--- src/rtl/instruction_encode_stream_pkg.sv ---
// Shared types for the RV32 instruction encoder stream: format selector,
// opcode constants, loader FSM states and the immediate range helper.
package instruction_encode_stream_pkg;

  typedef enum logic [2:0] {
    R_TYPE   = 3'd0,
    I_TYPE   = 3'd1,
    S_TYPE   = 3'd2,
    B_TYPE   = 3'd3,
    U_TYPE   = 3'd4,
    J_TYPE   = 3'd5,
    SYS_TYPE = 3'd6
  } instruction_op_type;

  // Prefixed so the opcode LOAD cannot collide with the FSM state LOAD.
  localparam logic [6:0] OPC_OP     = 7'b0110011;
  localparam logic [6:0] OPC_OP_IMM = 7'b0010011;
  localparam logic [6:0] OPC_LOAD   = 7'b0000011;
  localparam logic [6:0] OPC_STORE  = 7'b0100011;
  localparam logic [6:0] OPC_BRANCH = 7'b1100011;
  localparam logic [6:0] OPC_U_LUI  = 7'b0110111;
  localparam logic [6:0] OPC_J_JAL  = 7'b1101111;
  localparam logic [6:0] OPC_JALR   = 7'b1100111;
  localparam logic [6:0] OPC_SYSTEM = 7'b1110011;

  typedef enum logic [1:0] {
    IDLE  = 2'd0,
    LOAD  = 2'd1,
    DRAIN = 2'd2,
    DONE  = 2'd3
  } enc_state_t;

  // True when v is representable as a signed value of the given bit width.
  function automatic logic fits_signed(input logic [31:0] v, input int unsigned bits);
    logic [31:0] hi;
    hi = $signed(v) >>> (bits - 1);
    return (hi == 32'h0000_0000) || (hi == 32'hFFFF_FFFF);
  endfunction

endpackage

--- src/rtl/instruction_pack.sv ---
// Combinational RV32 field packer. With ENCODE_RANGE_CHECK_EN defined it also
// flags immediates that do not fit the selected format; otherwise excess bits are dropped.
module instruction_pack
  import instruction_encode_stream_pkg::*;
(
  input  instruction_op_type i_optype,
  input  logic [6:0]         i_opcode,
  input  logic [4:0]         i_rd,
  input  logic [4:0]         i_rs1,
  input  logic [4:0]         i_rs2,
  input  logic [2:0]         i_funct3,
  input  logic [6:0]         i_funct7,
  input  logic [31:0]        i_imm,
  output logic [31:0]        o_word,
  output logic               o_range_err
);

  always_comb begin
    o_word = 32'd0;
    case (i_optype)
      R_TYPE:           o_word = {i_funct7, i_rs2, i_rs1, i_funct3, i_rd, i_opcode};
      I_TYPE, SYS_TYPE: o_word = {i_imm[11:0], i_rs1, i_funct3, i_rd, i_opcode};
      S_TYPE:           o_word = {i_imm[11:5], i_rs2, i_rs1, i_funct3, i_imm[4:0], i_opcode};
      B_TYPE:           o_word = {i_imm[12], i_imm[10:5], i_rs2, i_rs1, i_funct3,
                                  i_imm[4:1], i_imm[11], i_opcode};
      U_TYPE:           o_word = {i_imm[31:12], i_rd, i_opcode};
      J_TYPE:           o_word = {i_imm[20], i_imm[10:1], i_imm[11], i_imm[19:12],
                                  i_rd, i_opcode};
      default:          o_word = 32'd0;
    endcase
  end

`ifdef ENCODE_RANGE_CHECK_EN
  always_comb begin
    o_range_err = 1'b0;
    case (i_optype)
      I_TYPE, S_TYPE: o_range_err = !fits_signed(i_imm, 12);
      B_TYPE:         o_range_err = !fits_signed(i_imm, 13) || i_imm[0];
      J_TYPE:         o_range_err = !fits_signed(i_imm, 21) || i_imm[0];
      U_TYPE:         o_range_err = |i_imm[11:0];
      default:        o_range_err = 1'b0;
    endcase
  end
`else
  assign o_range_err = 1'b0;
`endif

endmodule

--- src/rtl/instruction_encode_stream.sv ---
// Program loader: packs streamed RV32 field bundles into words and writes them
// sequentially into IMEM through one output register (range checks via ENCODE_RANGE_CHECK_EN).
module instruction_encode_stream
  import instruction_encode_stream_pkg::*;
#(
  parameter int ADDR_W    = 10,
  parameter int BASE_ADDR = 0,
  parameter int DEPTH     = 1024
) (
  input  logic               clk,
  input  logic               rst_n,
  input  logic               start,
  input  logic               in_valid,
  output logic               in_ready,
  input  instruction_op_type in_optype,
  input  logic [6:0]         in_opcode,
  input  logic [4:0]         in_rd,
  input  logic [4:0]         in_rs1,
  input  logic [4:0]         in_rs2,
  input  logic [2:0]         in_funct3,
  input  logic [6:0]         in_funct7,
  input  logic [31:0]        in_imm,
  input  logic               in_last,
  output logic               imem_we,
  output logic [ADDR_W-1:0]  imem_addr,
  output logic [31:0]        imem_wdata,
  input  logic               imem_ready,
  output logic               busy,
  output logic               done,
  output logic [ADDR_W:0]    count,
  output logic               err
);

  localparam logic [ADDR_W-1:0] BASE    = ADDR_W'(BASE_ADDR);
  localparam logic [ADDR_W:0]   DEPTH_W = (ADDR_W + 1)'(DEPTH);

  enc_state_t          r_state;
  logic                r_we;
  logic [ADDR_W-1:0]   r_addr;
  logic [31:0]         r_wdata;
  logic [ADDR_W:0]     r_count;
  logic                r_done;
  logic                r_err;

  logic                w_accept;
  logic                w_retire;
  logic                w_write;
  logic                w_range_err;
  logic [31:0]         w_word;
  logic [ADDR_W:0]     w_count_ret;

  instruction_pack u_pack (
    .i_optype    (in_optype),
    .i_opcode    (in_opcode),
    .i_rd        (in_rd),
    .i_rs1       (in_rs1),
    .i_rs2       (in_rs2),
    .i_funct3    (in_funct3),
    .i_funct7    (in_funct7),
    .i_imm       (in_imm),
    .o_word      (w_word),
    .o_range_err (w_range_err)
  );

  assign in_ready    = (r_state == LOAD) && (!r_we || imem_ready);
  assign w_accept    = in_valid && in_ready;
  assign w_retire    = r_we && imem_ready;
  assign w_write     = w_accept && !w_range_err;
  assign w_count_ret = r_count + {{ADDR_W{1'b0}}, w_retire};

  always_ff @(posedge clk or negedge rst_n) begin
    if (!rst_n) begin
      r_state <= IDLE;
      r_we    <= 1'b0;
      r_addr  <= BASE;
      r_wdata <= 32'd0;
      r_count <= '0;
      r_done  <= 1'b0;
      r_err   <= 1'b0;
    end else begin
      if (w_retire) begin
        r_count <= w_count_ret;
        r_addr  <= r_addr + 1'b1;
      end
      // A new word replaces the one retiring this cycle; the address has already moved on.
      if (w_write) begin
        r_we    <= 1'b1;
        r_wdata <= w_word;
      end else if (w_retire) begin
        r_we <= 1'b0;
      end
      if (w_accept && w_range_err) r_err <= 1'b1;

      case (r_state)
        IDLE, DONE: begin
          if (r_state == DONE && in_valid) r_err <= 1'b1;
          if (start) begin
            r_state <= LOAD;
            r_done  <= 1'b0;
            r_err   <= 1'b0;
            r_count <= '0;
            r_addr  <= BASE;
          end
        end
        LOAD: begin
          // Leave before the window fills so in_ready can never admit word DEPTH+1.
          if (w_accept && (in_last || (w_count_ret + {{ADDR_W{1'b0}}, w_write}) == DEPTH_W))
            r_state <= DRAIN;
        end
        DRAIN: begin
          if (!r_we || w_retire) begin
            r_state <= DONE;
            r_done  <= 1'b1;
          end
        end
        default: r_state <= IDLE;
      endcase
    end
  end

  assign imem_we    = r_we;
  assign imem_addr  = r_addr;
  assign imem_wdata = r_wdata;
  assign busy       = (r_state == LOAD) || (r_state == DRAIN);
  assign done       = r_done;
  assign count      = r_count;
  assign err        = r_err;

endmodule

--- config.mk ---
export PLATFORM = ihp-sg13g2
export DESIGN_NAME = instruction_encode_stream
export DESIGN_NICKNAME = d
export VERILOG_FILES = /design/src/rtl/instruction_encode_stream_pkg.sv /design/src/rtl/instruction_pack.sv /design/src/rtl/instruction_encode_stream.sv
export SDC_FILE = /design/constraint.sdc
export NUM_CORES = 1
export LEC_CHECK = 0
export ABC_AREA = 0
export BUFFER_PORTS_ARGS = -buffer_cell sg13g2_buf_2
export CAP_MARGIN = 20
export CORE_MARGIN = 22
export CORE_UTILIZATION = 41
export CTS_CLUSTER_DIAMETER = 60
export CTS_CLUSTER_SIZE = 7
export DETAILED_ROUTE_END_ITERATION = 12
export PLACE_DENSITY = 0.76
export REMOVE_ABC_BUFFERS = 1
export SLEW_MARGIN = 30
export SYNTH_ARGS = -nofsm -noshare
export SYNTH_HDL_FRONTEND = slang
export SYNTH_SLANG_ARGS = --single-unit
--- constraint.sdc ---
create_clock -name clk -period 1.1 [get_ports clk]
set_input_delay 0.055 -clock clk [delete_from_list [all_inputs] [get_ports clk]]
set_output_delay 0.055 -clock clk [all_outputs]
set_load 0.05 [all_outputs]
==> results.py, run 1 <==
metrics = {
    "sta": {
        "setup_viol": 0,
        "worst_pin_slew_ns": 0.2230,
        "layout_setup_ws_ns": 0.05622,
        "fin_crit_ns": 1.044,
        "fmax_ghz": 0.9581,
        "post-route-period-util_pct": 94.89,
        "timing.hold.ws_ns": 0.01808,
        "hold_viol_final": 0,
        "fanout_violations": 1,
        "rsz0062_at_grt": "false",
        "maxSlewHeadroom_pct": 91.11,
        "clock_skew_ns": 0.004039,
        "setup_tns_ns": 0,
        "report.final.slew_viol_count": 0,
    },
    "worst_hold_path": {
        "hp-start": "in_funct7[6]",
        "whs_endpoint": "imem_wdata[31]$_DFFE_PN0P_",
        "hold-path-cell-count": 4,
        "worstHoldPathType": "in2reg",
    },
    "cts": {
        "numCtsBuffers": 17,
        "cts_buffer_depth": 2,
        "cts_root_buf": "buf_4",
        "cts-htree-levels": 4,
        "clkTransAtPathRegs_ns": 0.03,
        "clk_latency_ns": 0.33,
        "cts_tree": "built",
        "clkSinkCount": 58,
    },
    "finish": {
        "multi_input_comb_area_um2": 2502,
        "n_antenna_cell": 0,
        "drive_above_1_share_pct": 30.85,
        "seqCellArea_um2": 2843,
        "syn_to_final_growth_pct": 42.59,
        "nNetsFinal": 620,
        "fillers": 673,
    },
    "status": {
        "status": "complete, but fails checks",
        "failed_checks": "fanout limit",
    },
    "synthesis": {
        "synth_cell_types": 30,
        "synthFlopType": "dfrbpq_1",
        "synth.area.top_cells": "dfrbpq_1, nand2_1, o21ai_1",
        "yosysMostFrequentCell": "dfrbpq_1",
        "yosys_warnings": 1,
        "yosysSeqAreaShare_pct": 50.34,
        "synthCells": 337,
        "synth_largest_area_cell": "dfrbpq_1",
        "syn_area_um2": 5645,
        "syn_avg_cell_area_um2": 16.75,
        "yosys.area.top_type_share_pct": 50.34,
        "synth-seq-cells": 58,
        "ys_top_cells_by_count": "dfrbpq_1, nand2_1, o21ai_1, nor2_1, a22oi_1",
    },
    "floorplanning": {
        "taps": 0,
        "die_x_um": 161.3,
        "fp.dieArea_um2": 26030,
        "initial_utilization_pct": 42.50,
        "io_pins": 131,
        "rows": 30,
        "die_y_um": 161.3,
        "core_um2": 13280,
    },
    "worst_setup_path": {
        "worst-endpoint-arrival_ns": 0.99,
        "reg2reg_depth": 6,
        "reg2reg_from": "imem_we$_DFFE_PN0P_",
        "crit_path_cell_trace": "nand2b_2, nor2_1, buf_8",
        "r2r_slack_ns": 0.07,
        "critPathMaxStageDelay_ns": 0.23,
        "crit_fanout": 7,
        "critPathRequiredTime_ns": 1.04,
        "rr_endpoint": "imem_addr[7]$_DFF_PN0_",
        "end_kind": "output port",
        "critPathSlowestCell": "dfrbpq_1",
        "critPathKind": "reg2out",
        "cp-start-kind": "flip-flop",
    },
    "route": {
        "wl_per_cell_um": 26.02,
        "dr_wl_metal4_um": 449,
        "dr.pass1.iters": 4,
        "drc_errors": 0,
        "drtIter0Drc": 168,
        "via_count": 3166,
        "vias_per_cell": 5.746,
        "finalWirelength_mm": 14.34,
        "antenna_left": 0,
        "dr_wl_metal3_mm": 6.244,
        "wl_metal2_mm": 7.641,
    },
    "global_route": {
        "grt_pass1_vias": 3288,
        "grt_pass1_wl_mm": 21.84,
        "antenna_found_initial": 0,
        "overflow": 0,
        "grt.total_usage_pct": 7.576,
        "grt_max_degree": 17,
    },
    "power_and_ir_drop": {
        "p_per_area_nw_per_um2": 1106,
        "p_total_mw": 8.904,
        "ir_drop_mv": 16.32,
        "leakagePower_nw": 394.7,
    },
    "placement": {
        "dpl.hpwl_mm": 11.12,
        "place_ws_ns": 0.06342,
        "place_congestion": 0.6035,
        "io_buffers": 130,
    },
    "flow_run": {
        "cap_violations": 0,
    },
}
[cells in the final DEF, fill, tap and decap left out, types with 7 or more instances in the layout]
| cell | count |
|---|---|
| buf_2 | 137 |
| dfrbpq_1 | 57 |
| nand2_1 | 48 |
| o21ai_1 | 36 |
| dlygate4sd3_1 | 34 |
| nor2_1 | 33 |
| buf_1 | 32 |
| buf_8 | 22 |
| a22oi_1 | 21 |
| inv_1 | 19 |
| mux2_1 | 17 |
| xnor2_1 | 14 |
| nand2b_1 | 9 |
| xor2_1 | 8 |
| a221oi_1 | 8 |
| nor3_1 | 7 |
| a21oi_1 | 7 |
[area by class of cell]
cell class,instances,share of cell area (%)
Clock buffer,17,4.869
Clock inverter,6,0.4058
Inverter,14,0.9693
Multi-Input combinational cell,245,31.09
Sequential cell,58,35.32
Timing Repair Buffer,211,27.34
[state kept, by name, indices dropped and copies added, names as in the netlist]
signal      count
imem_wdata     32
count          11
imem_addr      10
r_state         2
done            1
err             1
imem_we         1
[cells by family (layout without fill, tap and decap cells)]
group / after synthesis / after routing / synth area share [%]
xor gates and xnor gates: 22 / 22 / 5.658
muxes: 17 / 17 / 5.465
buffers and inverters: 34 / 248 / 5.497
and+or+nand+nor: 133 / 133 / 19.77
DFF: 58 / 58 / 50.34
AOI/OAI and AO/OA: 73 / 73 / 13.26
[stage by stage]
stage | cells | util, % | area, um^2
2_1_floorplan | 317 | - | 5412
3_3_place_gp | 492 | 52.90 | 7025
3_5_place_dp | 492 | 52.90 | 7025
6_report | 551 | 60.60 | 8049
5_1_grt | 551 | 60.60 | 8049
4_1_cts | 549 | 60.27 | 8005
[critical path, delay by kind of cell, from the launching register on]
kind | cells | cell delay, ns
and+or+nand+nor | 2 | 0.30
DFF | 1 | 0.23
buffers and inverters | 1 | 0.13
[per-layer routing]
metal / vias to the layer above / part of all wire [%] / GRT usage (%)
Metal5: - / 0 / 0
Metal4: 0 / 3.1 / 0.2112
Metal3: 84 / 44 / 11.76
Metal2: 1437 / 53 / 19.22
Metal1: 1645 / - / -
[where the power goes]
part / internal, mW / switching, mW
combinational: 1.11 / 2.00
clock: 1.11 / 0.598
sequential: 3.81 / 0.284
[how the worst max path moves through the flow]
| stage | slack [ns] | start | to |
|---|---|---|---|
| after CTS | 0.02 | r_state[0]$_DFFE_PN0P_ | in_ready |
| after global placement | 0.09 | r_state[1]$_DFFE_PN0P_ | imem_wdata[29]$_DFFE_PN0P_ |
| after detailed placement | 0.06 | r_state[0]$_DFFE_PN0P_ | imem_wdata[29]$_DFFE_PN0P_ |
| after global routing | 0.008 | r_state[1]$_DFFE_PN0P_ | in_ready |
| final | 0.06 | r_state[1]$_DFFE_PN0P_ | in_ready |
| after floorplan | -1.11 | imem_we$_DFFE_PN0P_ | r_state[1]$_DFFE_PN0P_ |
[what timing repair did]
item,4_1_cts,5_1_grt
endpoints found under the hold margin,25,0
setup buffers,0,2
gates resized for setup,0,7
setup endpoints to repair,0,14
hold buffers,34,0
Note: power is estimated with default switching activity, not from simulation.
==> run 2, diff against run 1 <==
--- a/config.mk
+++ b/config.mk
@@ -9,11 +9,11 @@
 export BUFFER_PORTS_ARGS = -buffer_cell sg13g2_buf_2
 export CAP_MARGIN = 20
 export CORE_MARGIN = 22
-export CORE_UTILIZATION = 41
+export CORE_UTILIZATION = 51
 export CTS_CLUSTER_DIAMETER = 60
 export CTS_CLUSTER_SIZE = 7
 export DETAILED_ROUTE_END_ITERATION = 12
-export PLACE_DENSITY = 0.76
+export PLACE_DENSITY = 0.91
 export REMOVE_ABC_BUFFERS = 1
 export SLEW_MARGIN = 30
 export SYNTH_ARGS = -nofsm -noshare
==> constraint.sdc (replaced) <==
create_clock -name clk -period 1 [get_ports clk]
set_input_delay 0.05 -clock clk [delete_from_list [all_inputs] [get_ports clk]]
set_output_delay 0.05 -clock clk [all_outputs]
set_load 0.05 [all_outputs]
==> results.py, run 2 (same netlist as run 1, synthesis figures left out) <==
metrics = {
    "sta": {
        "setup_viol": 0,
        "clock_skew_ns": 0.004083,
        "post-route-period-util_pct": 98.95,
        "report.final.slew_viol_count": 0,
        "rsz0062_at_grt": "true",
        "fin_crit_ns": 0.9895,
        "hold_viol_final": 0,
        "worst_pin_slew_ns": 0.2290,
        "maxSlewHeadroom_pct": 90.87,
        "fmax_ghz": 1.011,
        "timing.hold.ws_ns": 0.01854,
        "fanout_violations": 1,
    },
    "cts": {
        "cts_buffer_depth": 2,
        "cts-htree-levels": 4,
        "clkTransAtPathRegs_ns": 0.03,
        "cts_tree": "built",
        "clk_latency_ns": 0.33,
        "clkSinkCount": 58,
        "cts_root_buf": "buf_4",
        "numCtsBuffers": 17,
    },
    "power_and_ir_drop": {
        "leakagePower_nw": 225.6,
        "power.share.switching_pct": 33.37,
        "ir_drop_mv": 28.30,
        "clock_power_share_pct": 19.2,
        "power.switching_mw": 3.347,
        "pwr-share-seq_pct": 45.0,
        "p_per_area_nw_per_um2": 1208,
        "comb_power_share_pct": 35.9,
        "p_int_mw": 6.682,
    },
    "global_route": {
        "grt.total_usage_pct": 9.471,
        "grt_pass1_vias": 3250,
        "overflow": 0,
        "grt_max_degree": 17,
        "antenna_found_initial": 0,
        "grt_pass1_wl_mm": 22.95,
    },
    "placement": {
        "place_area_um2": 7065,
        "place_inst": 503,
        "place_congestion": 0.5956,
        "io_buffers": 130,
        "dpl.hpwl_mm": 11.50,
    },
    "finish": {
        "finalInstanceArea_um2": 8305,
        "layout.cells.most_common_list": "buf_2, dfrbpq_1, nand2_1",
        "utilization_pct": 77.41,
        "fin_cells": 573,
        "largest_reg_flops": 32,
        "drive_above_1_share_pct": 32.64,
        "final_common_cell": "buf_2",
        "syn_to_final_growth_pct": 47.12,
        "n_antenna_cell": 0,
        "nNetsFinal": 642,
    },
    "floorplanning": {
        "die_x_um": 149.2,
        "rows": 27,
        "core_um2": 10730,
        "io_pins": 131,
        "fp.dieArea_um2": 22260,
        "die_y_um": 149.2,
        "initial_utilization_pct": 52.61,
        "taps": 0,
    },
    "route": {
        "drc_errors": 0,
        "dr.pass1.iters": 5,
        "vias_per_cell": 6.024,
        "antenna_left": 0,
        "drtIter0Drc": 272,
        "via_count": 3452,
        "finalWirelength_mm": 16.36,
        "wl_per_cell_um": 28.54,
    },
    "status": {
        "status": "complete, but fails checks",
        "failed_checks": "fanout limit",
    },
    "worst_hold_path": {
        "whs_endpoint": "imem_wdata[31]$_DFFE_PN0P_",
        "worstHoldPathType": "in2reg",
        "hold-path-cell-count": 4,
        "hp-start": "in_funct7[6]",
    },
    "flow_run": {
        "cap_violations": 0,
    },
    "worst_setup_path": {
        "critPathKind": "reg2reg",
        "critPathRequiredTime_ns": 1.20,
        "reg2reg_from": "count[3]$_DFF_PN0_",
        "crit_fanout": 4,
        "end_kind": "flip-flop",
        "r2r_slack_ns": 0.01,
        "rr_endpoint": "r_state[1]$_DFFE_PN0P_",
        "reg2reg_depth": 4,
        "worst-endpoint-arrival_ns": 1.19,
        "cp-start-kind": "flip-flop",
    },
}
==> run 2: timing repair <==
action | 4_1_cts | 5_1_grt
hold buffers | 34 | 0
setup endpoints to repair | 13 | 49
gates cloned | 0 | 0
endpoints found under the hold margin | 26 | 0
pin swaps | 2 | 12
setup buffers | 1 | 12
resized for setup | 2 | 32
==> run 2: through the flow <==
stage,total power [mW],worst slack (ns),setup TNS [ns]
5_1_grt,10.42,-0.04503,-0.3657
6_report,10.03,0.01052,0
3_5_place_dp,7.782,-0.01761,-0.05323
4_1_cts,9.825,-0.002461,-0.007149
3_3_place_gp,7.677,0.04123,0
2_1_floorplan,6.527,-1.206,-33.50
==> run 2: critical path: stages (launching register included) <==
cell,delay (ns)
dfrbpq_1,0.22
nand3_1,0.20
or2_1,0.17
or4_1,0.22
a21oi_2,0.06
==> run 2: layout make-up <==
cell class / count / area [um^2]
Sequential cell: 58 / 2847
Multi-Input combinational cell: 245 / 2551
Fill cell: 438 / 2424
Timing Repair Buffer: 233 / 2404
Clock buffer: 17 / 391.9
Inverter: 14 / 78.02
Clock inverter: 6 / 32.66
==> run 2: worst max path at each step <==
stage,start,endpoint,cells past startpoint
CTS,imem_we$_DFFE_PN0P_,in_ready,3
global route,imem_we$_DFFE_PN0P_,imem_addr[6]$_DFF_PN0_,6
floorplan,imem_we$_DFFE_PN0P_,r_state[1]$_DFFE_PN0P_,4
detailed placement,imem_we$_DFFE_PN0P_,count[7]$_DFF_PN0_,5
global placement,imem_we$_DFFE_PN0P_,count[7]$_DFF_PN0_,5
finish,count[3]$_DFF_PN0_,r_state[1]$_DFFE_PN0P_,4
==> run 2: power by group through the flow <==
stage / registers (mW) / clock network, mW / logic (mW)
after global routing: 4.57 / 2.05 / 3.81
final: 4.51 / 1.92 / 3.60
after floorplan: 5.63 / 0 / 0.893
after detailed placement: 4.50 / 0 / 3.28
after global placement: 4.47 / 0 / 3.21
after CTS: 4.48 / 1.94 / 3.40
==> run 2: per-layer routing <==
| layer | GRT usage [%] | vias to the layer above | wire (um) |
|---|---|---|---|
| Metal1 | - | 1682 | - |
| Metal2 | 26.08 | 1626 | 8935 |
| Metal3 | 12.89 | 141 | 6470 |
| Metal4 | 0.6969 | 3 | 935 |
| Metal5 | 0 | - | 15 |
==> run 3, diff against run 2 <==
--- a/config.mk
+++ b/config.mk
@@ -13,6 +13,7 @@
 export CTS_CLUSTER_DIAMETER = 60
 export CTS_CLUSTER_SIZE = 7
 export DETAILED_ROUTE_END_ITERATION = 12
+export MAX_ROUTING_LAYER = Metal4
 export PLACE_DENSITY = 0.91
 export REMOVE_ABC_BUFFERS = 1
 export SLEW_MARGIN = 30
==> results.py, run 3 (same netlist as run 1, synthesis figures left out) <==
metrics = {
    "route": {
        "vias_per_cell": 6.110,
        "drtIter0Drc": 278,
        "via_count": 3501,
        "antenna_left": 0,
        "finalWirelength_mm": 16.43,
        "drc_errors": 0,
        "wl_per_cell_um": 28.67,
        "dr.pass1.iters": 5,
    },
    "worst_setup_path": {
        "cp-endpoint": "count[5]$_DFF_PN0_",
        "critPathRequiredTime_ns": 1.21,
        "cp-start-kind": "flip-flop",
        "crit_path_start": "imem_we$_DFFE_PN0P_",
        "r2r_slack_ns": 0.02,
        "critPathSlowestCell": "dfrbpq_2",
        "rr_endpoint": "count[5]$_DFF_PN0_",
        "critPathMaxStageDelay_ns": 0.21,
        "worst-path-buf-inv": 2,
        "worst-endpoint-arrival_ns": 1.19,
        "crit_fanout": 7,
        "crit_path_cell_trace": "nand4_1, buf_2, buf_2, nor3_1, xnor2_1, nor2_1",
        "end_kind": "flip-flop",
        "crit_family": "simple AND/OR/NAND/NOR gates",
        "cp_common_cell": "buf_2",
        "reg2reg_from": "imem_we$_DFFE_PN0P_",
        "reg2reg_depth": 6,
        "path_depth": 6,
        "critPathKind": "reg2reg",
    },
    "floorplanning": {
        "die_y_um": 149.2,
        "fp.dieArea_um2": 22260,
        "core_um2": 10730,
        "taps": 0,
        "rows": 27,
        "initial_utilization_pct": 52.61,
        "io_pins": 131,
        "die_x_um": 149.2,
    },
    "sta": {
        "fin_crit_ns": 0.9809,
        "setup_viol": 0,
        "clock_skew_ns": 0.004503,
        "layout_setup_ws_ns": 0.01909,
        "maxSlewHeadroom_pct": 90.91,
        "post-route-period-util_pct": 98.09,
        "worst_pin_slew_ns": 0.2280,
        "report.final.slew_viol_count": 0,
        "setup_tns_ns": 0,
        "fmax_ghz": 1.019,
        "timing.hold.ws_ns": 0.01144,
        "rsz0062_at_grt": "true",
        "fanout_violations": 1,
        "hold_viol_final": 0,
    },
    "power_and_ir_drop": {
        "comb_power_share_pct": 35.9,
        "power.switching_mw": 3.342,
        "ir_drop_mv": 28.30,
        "p_int_mw": 6.693,
        "p_per_area_nw_per_um2": 1207,
        "pwr-share-seq_pct": 44.9,
        "leakagePower_nw": 226.6,
        "power.share.switching_pct": 33.30,
        "clock_power_share_pct": 19.1,
        "p_total_mw": 10.03,
    },
    "flow_run": {
        "cap_violations": 0,
    },
    "finish": {
        "fin_cells": 573,
        "seqCellArea_um2": 2847,
        "drive_above_1_share_pct": 32.64,
        "final_common_cell": "buf_2",
        "fillers": 433,
        "layout.cells.most_common_list": "buf_2, dfrbpq_1, nand2_1",
        "n_antenna_cell": 0,
        "nNetsFinal": 642,
        "largest_reg_flops": 32,
        "multi_input_comb_area_um2": 2551,
        "syn_to_final_growth_pct": 47.28,
    },
    "cts": {
        "numCtsBuffers": 17,
        "clkSinkCount": 58,
        "clk_latency_ns": 0.33,
        "cts_tree": "built",
        "cts_buffer_depth": 2,
        "cts-htree-levels": 4,
        "cts_root_buf": "buf_4",
        "clkTransAtPathRegs_ns": 0.03,
    },
    "placement": {
        "io_buffers": 130,
        "place_congestion": 0.7465,
        "dpl.hpwl_mm": 11.50,
        "place_ws_ns": -0.01761,
        "place_inst": 503,
    },
    "status": {
        "status": "complete, but fails checks",
        "failed_checks": "fanout limit",
    },
    "global_route": {
        "grt_pass1_wl_mm": 23.02,
        "grt.total_usage_pct": 13.19,
        "antenna_found_initial": 0,
        "grt_max_degree": 17,
        "overflow": 0,
        "grt_pass1_vias": 3271,
    },
    "worst_hold_path": {
        "worstHoldPathType": "in2reg",
        "hold-path-cell-count": 4,
    },
}
run 3: layout make-up:
class / instances / area share (%)
Multi-Input combinational cell: 245 / 30.69
Clock buffer: 17 / 4.714
Inverter: 14 / 0.9385
Timing Repair Buffer: 233 / 29.03
Clock inverter: 6 / 0.3928
Sequential cell: 58 / 34.24
run 3: tightest hold or removal path, stage by stage:
cell and delay (ns):
buf_2 0.06, a22oi_1 0.07, or2_1 0.08, a22oi_1 0.05
run 3: worst min path at each step:
| stage | end | slack (ns) | from |
|---|---|---|---|
| final | imem_wdata[31]$_DFFE_PN0P_ | 0.01 | in_funct7[6] |
| after global routing | imem_wdata[18]$_DFFE_PN0P_ | 0.01 | in_imm[18] |
| after detailed placement | imem_wdata[5]$_DFFE_PN0P_ | 0.22 | in_opcode[5] |
| after CTS | imem_wdata[31]$_DFFE_PN0P_ | 0.00003 | in_funct7[6] |
| after floorplan | r_state[0]$_DFFE_PN0P_ | 0.14 | in_last |
| after global placement | r_state[0]$_DFFE_PN0P_ | 0.21 | in_last |
run 3: per-stage QoR:
step / area, um^2 / utilization (%)
CTS: 8061 / 75.14
global route: 8314 / 77.49
detailed placement: 7065 / 65.85
floorplan: 5412 / -
finish: 8314 / 77.49
global placement: 7065 / 65.85
run 3: repair_timing:
item                                    4_1_cts  5_1_grt
pin swaps                                     2       12
gates resized for setup                       2       33
setup buffers                                 1       12
endpoints found under the setup margin       13       49
endpoints found under the hold margin        26        0
hold buffers                                 34        0
run 3: routing by layer:
| layer | global-route usage (%) | wire [um] |
|---|---|---|
| Metal5 | - | 0 |
| Metal4 | 0.6969 | 1198 |
| Metal2 | 25.89 | 8749 |
| Metal3 | 13.03 | 6480 |
run 3: power groups by stage:
stage | Clock [mW] | Combinational [mW] | Sequential [mW]
floorplan | 0 | 0.893 | 5.63
detailed placement | 0 | 3.28 | 4.50
finish | 1.92 | 3.61 | 4.51
global placement | 0 | 3.21 | 4.47
CTS | 1.94 | 3.40 | 4.48
global route | 2.05 | 3.82 | 4.57
